File: src/rtl/fetch_unit.sv
// Instruction fetch stage: owns the PC, issues one word request per cycle to
// instruction memory, and buffers returned words with their PCs in a 2-entry queue.
module fetch_unit #(
    parameter int                ADDR_W   = 8,
    parameter int                DATA_W   = 32,
    parameter logic [ADDR_W-1:0] RESET_PC = 8'h00,
    parameter int                PC_STEP  = 4
) (
    input  logic              clk,
    input  logic              rst_n,
    input  logic              run,
    input  logic              redirect,
    input  logic [ADDR_W-1:0] redirectPC,
    output logic              getInstruction,
    output logic [ADDR_W-1:0] a,
    input  logic [DATA_W-1:0] d,
    output logic              instrValid,
    input  logic              instrReady,
    output logic [DATA_W-1:0] instr,
    output logic [ADDR_W-1:0] instrPC
);

    localparam logic [ADDR_W-1:0] STEP = ADDR_W'(PC_STEP);

    typedef struct packed {
        logic [DATA_W-1:0] instr;
        logic [ADDR_W-1:0] pc;
    } entry_t;

    logic [ADDR_W-1:0] pc;
    logic [ADDR_W-1:0] req_pc;
    logic              inflight;
    logic              kill;

    entry_t            head;
    entry_t            tail;
    logic [1:0]        count;

    entry_t            head_n;
    entry_t            tail_n;
    logic [1:0]        count_n;
    entry_t            new_entry;

    logic              pop;
    logic              push;
    logic              issue;
    logic [2:0]        credit;

    assign instrValid = (count != 2'd0);
    assign pop        = instrValid & instrReady;

    // Slots already promised (queued + in flight) must leave room for this
    // request's response; a same-cycle pop frees one slot.
    assign credit = {1'b0, count} + {2'b00, inflight};
    assign issue  = rst_n & run & ~redirect & (credit < (3'd2 + {2'b00, pop}));

    assign getInstruction = issue;
    assign a              = pc;

    assign push      = inflight & ~kill & ~redirect;
    assign new_entry = '{instr: d, pc: req_pc};

    assign instr   = head.instr;
    assign instrPC = head.pc;

    always_ff @(posedge clk or negedge rst_n) begin
        if (!rst_n) begin
            pc       <= RESET_PC;
            req_pc   <= '0;
            inflight <= 1'b0;
            kill     <= 1'b0;
        end else if (redirect) begin
            pc       <= {redirectPC[ADDR_W-1:2], 2'b00};
            inflight <= 1'b0;
            kill     <= 1'b1;
        end else if (issue) begin
            pc       <= pc + STEP;
            req_pc   <= pc;
            inflight <= 1'b1;
            kill     <= 1'b0;
        end else begin
            inflight <= 1'b0;
        end
    end

    // NOTE: every always_comb output gets a default first so no path infers a latch.
    always_comb begin
        head_n  = head;
        tail_n  = tail;
        count_n = count;
        if (redirect) begin
            count_n = 2'd0;
        end else begin
            case ({push, pop})
                2'b10: begin
                    if (count == 2'd0) head_n = new_entry;
                    else               tail_n = new_entry;
                    count_n = count + 2'd1;
                end
                2'b01: begin
                    head_n  = tail;
                    count_n = count - 2'd1;
                end
                2'b11: begin
                    if (count == 2'd1) begin
                        head_n = new_entry;
                    end else begin
                        head_n = tail;
                        tail_n = new_entry;
                    end
                end
                default: ;
            endcase
        end
    end

    // NOTE: the queue storage is reset too, because the head drives instr/instrPC
    // and those must read 0 straight out of reset.
    always_ff @(posedge clk or negedge rst_n) begin
        if (!rst_n) begin
            head  <= '0;
            tail  <= '0;
            count <= 2'd0;
        end else begin
            head  <= head_n;
            tail  <= tail_n;
            count <= count_n;
        end
    end

endmodule

File: config.mk
export PLATFORM = asap7
export DESIGN_NAME = fetch_unit
export DESIGN_NICKNAME = d
export VERILOG_FILES = /design/src/rtl/fetch_unit.sv
export SDC_FILE = /design/constraint.sdc
export NUM_CORES = 1
export LEC_CHECK = 0
export BUFFER_PORTS_ARGS = -buffer_cell BUFx2_ASAP7_75t_R
export CORE_MARGIN = 3
export CORE_UTILIZATION = 40
export CORNER = BC
export DETAILED_ROUTE_END_ITERATION = 7
export PLACE_DENSITY_LB_ADDON = 0.08
export SYNTH_ARGS = -nofsm -noshare
export SYNTH_HDL_FRONTEND = slang
export SYNTH_SLANG_ARGS = --single-unit
File: constraint.sdc
# times in ps, capacitances in fF
create_clock -name clk -period 260 [get_ports clk]
set_input_delay 52 -clock clk [delete_from_list [all_inputs] [get_ports clk]]
set_output_delay 52 -clock clk [all_outputs]
set_load 0.5 [all_outputs]
==> reports/qor.txt, run 1 <==
worst slew pin tran - 180 ps
critical path required time - 208 ps
net count reported at finish - 653
P_leak - 0.0437 uW
clock-pin slew on the worst setup and hold paths - 18 ps
gr usage total - 0.0497
Adder-Cell Fraction of Synth Area - 0
crit start category - register
Port Buffer Count - 88
crit-path cells - OA21x2 -> AOI21x1 -> OR3x2 -> INVx8 -> BUFx2
Worst Path Buf+Inv - 2
Slew HR - 0.436
Worst Clk Skew - 2.81 ps
DR iter-0 viols - 116
Yosys Warn Count - 1
Ports - 95
Worst-Skew Late Latency - 48 ps
Detail Placement HPWL - 1070 um
critical path type - reg2out
FFs w/ async S/R, synth - 1.00
CP Capture Type - output port
GP Congestion - 0.538
H-tree depth - 3
Hold WS - 14.1 ps
delay-heaviest family, CP - flip-flops
Max clock buf depth - 2
iteration count of the initial detailed-routing pass - 4
post-synthesis xor/xnor area fraction - 0
Routed WL per cell - 2.10 um
Setup TNS - 0 ps
Final Cycle Share - 0.960
CTS Sinks - 92
TritonCTS Buffers - 9
worst vdd ir - 3.21 mV
die footprint - 354 um^2
final setup vio count - 0
Synth cell types - 27
largest family of logic cells by synthesized area - compound AO/OA/AOI/OAI gates
Worst path slowest cell - DFFASRHQNx1
Hold Buf Count CTS - 0
# diodes - 0
share of cells above drive strength 1 - 0.298
global-route wire length before repair - 2270 um
Hold Vio Cnt, Final - 0
FP Rows - 46
antenna-violating nets left - 0
Power Density - 14300 nW/um^2
Final min period - 250 ps
M2 Usage GRT - 0.107
WP data arrival - 198 ps
grt ovf - 0
Pwr Total - 1140 uW
M4 global-route usage - 0.0245
simple-gate portion of the synthesized area - 0.158
die width - 18.8 um
Area contributors post-synth - DFFASRHQNx1, AOI22x1, OA21x2
core box area - 158 um^2
drt drc - 0
unrepaired setup endpoints after global routing - no
Area growth syn-to-layout - 20.7%
Max Slew Vio Count - 0
Yosys top cell area share - 0.531
final WL - 1470 um
Post-Syn Instances - 430
Initial Utilization - 0.415
outcome - finished, final reports clean
Vias - 4417
vias in the first global route - 4160
pin count of the biggest net entering global routing - 65
Max Cap Viol - 0
Synth Cell Area - 65.7 um^2
Seq cells post-synth - 92
M3 usage in global routing - 0.0853
die height - 18.8 um
CTS root buf - BUFx4
compound-cell area share of the yosys netlist - 0.232
Most used DFF post-synth - DFFASRHQNx1
CP max stage delay - 51 ps
CP max FO - 9
FMAX - 4010 MHz
Worst Hold Class - in2reg
Seq/Total Area, Yosys - 0.531
Avg Inst Size Synth - 0.153 um^2
drt via density - 6.31
global route hottest layer - M2
CTS tree - done
cell taking the most area after synthesis - DFFASRHQNx1
stage by stage:
step | cells | setup slack, ps | util | cell area, um^2
6_report | 700 | 10.5 | 0.501 | 79.3
5_1_grt | 700 | 0.919 | 0.501 | 79.3
2_1_floorplan | 524 | 67.3 | - | 69.8
3_5_place_dp | 687 | 39.3 | 0.492 | 77.9
4_1_cts | 700 | 3.80 | 0.501 | 79.3
3_3_place_gp | 687 | 39.7 | 0.492 | 77.9
cell type report:
| cell class | count | area [um^2] |
|---|---|---|
| fillers | 886 | 79.0 |
| inverters | 50 | 2.30 |
| tie cells | 96 | 4.20 |
| multi-input cells | 254 | 25.7 |
| repair buffers | 105 | 8.31 |
| well taps | 92 | 2.68 |
| clock buffers | 11 | 1.22 |
| flip-flops and latches | 92 | 34.9 |
power by group:
group / switching (uW) / total [uW] / internal [uW]
clock network: 162 / 276 / 114
logic: 110 / 239 / 129
registers: 54.7 / 620 / 566
what timing repair did:
| action | CTS | global route |
|---|---|---|
| endpoints found under the setup margin | 1 | 1 |
| gates resized for setup | 0 | 1 |
| setup buffers | 2 | 0 |
Yosys cell counts, drive strengths merged (5+ instances only):
master	instances
DFFASRHQN	92
INV	50
NAND2	44
AO21	43
OA21	40
NOR2	36
BUF	32
AOI22	31
AND2	15
OR3	9
AOI21	8
OAI22	7
AND3	6
AO32	5
cell families after synthesis:
| kind of cell | after synthesis |
|---|---|
| DFF | 92 |
| and+or+nand+nor | 117 |
| other | 2 |
| AOI/OAI and AO/OA | 137 |
| buffers and inverters | 82 |
state kept, by name, summed over array words and instances, names as in the netlist:
name,flops
a,6
count,2
inflight,1
instr,32
instrPC,6
kill,1
req_pc,6
tail,38
metal layers:
metal | routed length, um | part of all wire
M7 | 0 | 0
M6 | 0 | 0
M5 | 109 | 0.074
M4 | 144 | 0.098
M3 | 631 | 0.43
M2 | 583 | 0.40
placed cells by master, fill, tap and decap left out, drive strengths merged, types with 6 or more instances in the layout:
master	netlist	routed
OR3	9	9
AOI22	31	31
NOR2	36	36
DFFASRHQN	92	92
TIEHI	1	92
AO21	43	43
AND2	15	15
INV	50	50
OAI22	7	7
AND3	6	6
OA21	40	40
AOI21	8	8
BUF	32	116
NAND2	44	44
path summary, 6_finish.rpt:
check                              startpoint              to  slack, ps  depth (start not counted)
worst max register to register       count[0]       instr[27]         52                          7
worst min-delay path            redirectPC[5]            a[5]         14                          2
worst min register to register      instr[26]       instr[26]         38                          1
min in group asynchronous               rst_n        tail[31]         26                          2
worst max-delay path                 count[0]  getInstruction         10                          5
max in group asynchronous               rst_n        tail[12]        172                          2
No activity file was read; power rests on OpenSTA's default activity.
==> run 2: changes to the inputs <==
==> constraint.sdc (replaced) <==
# times in ps, capacitances in fF
create_clock -name clk -period 260 [get_ports clk]
set_input_delay 39 -clock clk [delete_from_list [all_inputs] [get_ports clk]]
set_output_delay 39 -clock clk [all_outputs]
set_load 0.5 [all_outputs]
==> run 2 against run 1 <==
  * Worst hold slack got worse by 10 ps
  * Maximum frequency grew 2.5%
  * Global-route usage rose by 0.073 points
==> reports/qor.txt, run 2 (synthesis results as in run 1) <==
Reg-to-Reg End - instrPC[6] (was instr[27])
worst vdd ir - 3.40 mV (was 3.21 mV)
Initial Utilization - 0.415 (unchanged)
Final min period - 243 ps (was 250 ps)
Port Buffer Count - 88 (unchanged)
H-tree depth - 3 (unchanged)
Routed WL per cell - 2.13 um (was 2.10 um)
M4 routed WL - 151 um (was 144 um)
pin count of the biggest net entering global routing - 93 (was 65)
Vias - 4505 (was 4417)
Max Cap Viol - 0 (unchanged)
Worst Hold Class - in2reg (unchanged)
share of cells above drive strength 1 - 0.300 (was 0.298)
unrepaired setup endpoints after global routing - no (unchanged)
Worst R2R Path Depth - 6 (was 7)
FP Rows - 46 (unchanged)
WP data arrival - 204 ps (was 198 ps)
internal power - 838 uW (was 809 uW)
final setup vio count - 0 (unchanged)
worst slew pin tran - 133 ps (was 180 ps)
Detail Placement HPWL - 1040 um (was 1070 um)
clock-pin slew on the worst setup and hold paths - 19 ps (was 18 ps)
# diodes - 0 (unchanged)
CTS tree - done (unchanged)
die height - 18.8 um (unchanged)
antenna-violating nets left - 0 (unchanged)
Top reg by flops - tail (unchanged)
most frequent cells in the layout - BUFx2, DFFASRHQNx1, TIEHIx1, INVx1, AO21x1 (was DFFASRHQNx1, TIEHIx1, BUFx2, INVx1, AO21x1)
die footprint - 354 um^2 (unchanged)
Power Density - 14800 nW/um^2 (was 14300 nW/um^2)
DR WL M3 - 672 um (was 631 um)
power share of the clock group - 0.268 (was 0.243)
Worst-Skew Late Latency - 48 ps (about the same)
commonest non-fill, non-tap cell in the layout - BUFx2
Switch Pwr - 337 uW (was 326 uW)
gr usage total - 0.0504 (was 0.0497)
FMAX - 4110 MHz (was 4010 MHz)
Max clock buf depth - 2 (unchanged)
Comb pwr share - 0.205 (was 0.211)
CTS root buf - BUFx4 (unchanged)
final WL - 1500 um (was 1470 um)
net count reported at finish - 652 (was 653)
Area growth syn-to-layout - 21.0% (was 20.7%)
dpl cells - 682 (was 687)
Reg-to-Reg Start - count[1] (was count[0])
Hold Vio Cnt, Final - 0 (unchanged)
vias in the first global route - 4104 (was 4160)
Slew HR - 0.584 (was 0.436)
CP max FO - 9 (unchanged)
GP Congestion - 0.533 (was 0.538)
critical path type - reg2out (unchanged)
iteration count of the initial detailed-routing pass - 4 (unchanged)
crit start category - register (unchanged)
M2 WL - 579 um (was 583 um)
critical path required time - 221 ps (was 208 ps)
Worst Clk Skew - 2.48 ps (was 2.81 ps)
CTS Sinks - 92 (unchanged)
core box area - 158 um^2 (unchanged)
drt drc - 0 (unchanged)
R2R Setup Slk - 37 ps (was 52 ps)
die width - 18.8 um (unchanged)
Sw Share - 0.287 (was 0.288)
Setup TNS - 0 ps (unchanged)
global-route wire length before repair - 2310 um (was 2270 um)
max FFs per register - 38 (unchanged)
Max Slew Vio Count - 0 (unchanged)
sequential share of power - 0.528 (was 0.546)
P_leak - 0.0433 uW (was 0.0437 uW)
CP Capture Type - output port (unchanged)
Final Cycle Share - 0.936 (was 0.960)
TritonCTS Buffers - 9 (unchanged)
DR iter-0 viols - 132 (was 116)
crit path from - count[1] (was count[0])
drt via density - 6.41 (was 6.31)
Ports - 95 (unchanged)
Finished Layout Cells - 703 (was 700)
CP Capture Point - getInstruction (unchanged)
grt ovf - 0 (unchanged)
outcome - finished, final reports clean (unchanged)
## run 2: critical path, stage by stage (launching register included)
cell and delay, ps:
DFFASRHQNx1 53, OA21x2 24, AOI21x1 14, OR3x1 38
INVx8 11, BUFx2 14
## run 2: per-stage QoR
step / total power [uW] / util / setup slack [ps] / hold slack (ps) / cell area (um^2)
after floorplan: 760 / - / 68.0 / 22.1 / 69.8
after global placement: 878 / 0.489 / 43.5 / 38.2 / 77.4
after detailed placement: 881 / 0.489 / 43.6 / 38.5 / 77.4
after CTS: 1190 / 0.500 / 5.52 / 0.984 / 79.2
after global routing: 1220 / 0.502 / 6.77 / 0.385 / 79.5
final: 1170 / 0.502 / 16.5 / 3.82 / 79.5
## run 2: repair_timing
item                       CTS  global route
pin swaps                    0             0
setup buffers                1             2
gates resized for setup      0             0
hold buffers                 1             2
setup endpoints to repair    1             1
hold endpoints to repair     1             2
## run 2: metal layers
layer | GRT usage | share of wire | up-vias
M7 | 0 | 0 | -
M5 | 0.0256 | 0.063 | 4
M6 | 0 | 0 | 0
M2 | 0.109 | 0.39 | 2518
M3 | 0.0899 | 0.45 | 232
M1 | - | - | 1675
M4 | 0.0243 | 0.10 | 76
## run 2: power by group through the flow
| stage | sequential, uW | combinational, uW | clock [uW] |
|---|---|---|---|
| 6_report | 620 | 240 | 315 |
| 5_1_grt | 624 | 261 | 338 |
| 4_1_cts | 620 | 248 | 324 |
| 3_5_place_dp | 635 | 246 | 0 |
| 3_3_place_gp | 633 | 245 | 0 |
| 2_1_floorplan | 627 | 133 | 0 |
## run 2: final cells by class
cell class	count	area [um^2]
Sequential cell	92	34.9
Fill cell	865	78.8
Clock inverter	1	0.0729
Timing Repair Buffer	104	8.12
Tap cell	92	2.68
Inverter	50	2.30
Multi-Input combinational cell	254	25.7
Clock buffer	14	1.55
Tie cell	96	4.20
## run 2: worst min path at each step
stage / from / end / depth (start not counted)
after floorplan: rst_n / a[2] / 0
after global placement: instr[26] / instr[26] / 1
after detailed placement: instr[31] / instr[31] / 1
after CTS: d[25] / tail[33] / 2
after global routing: d[9] / tail[17] / 2
final: d[10] / tail[18] / 2
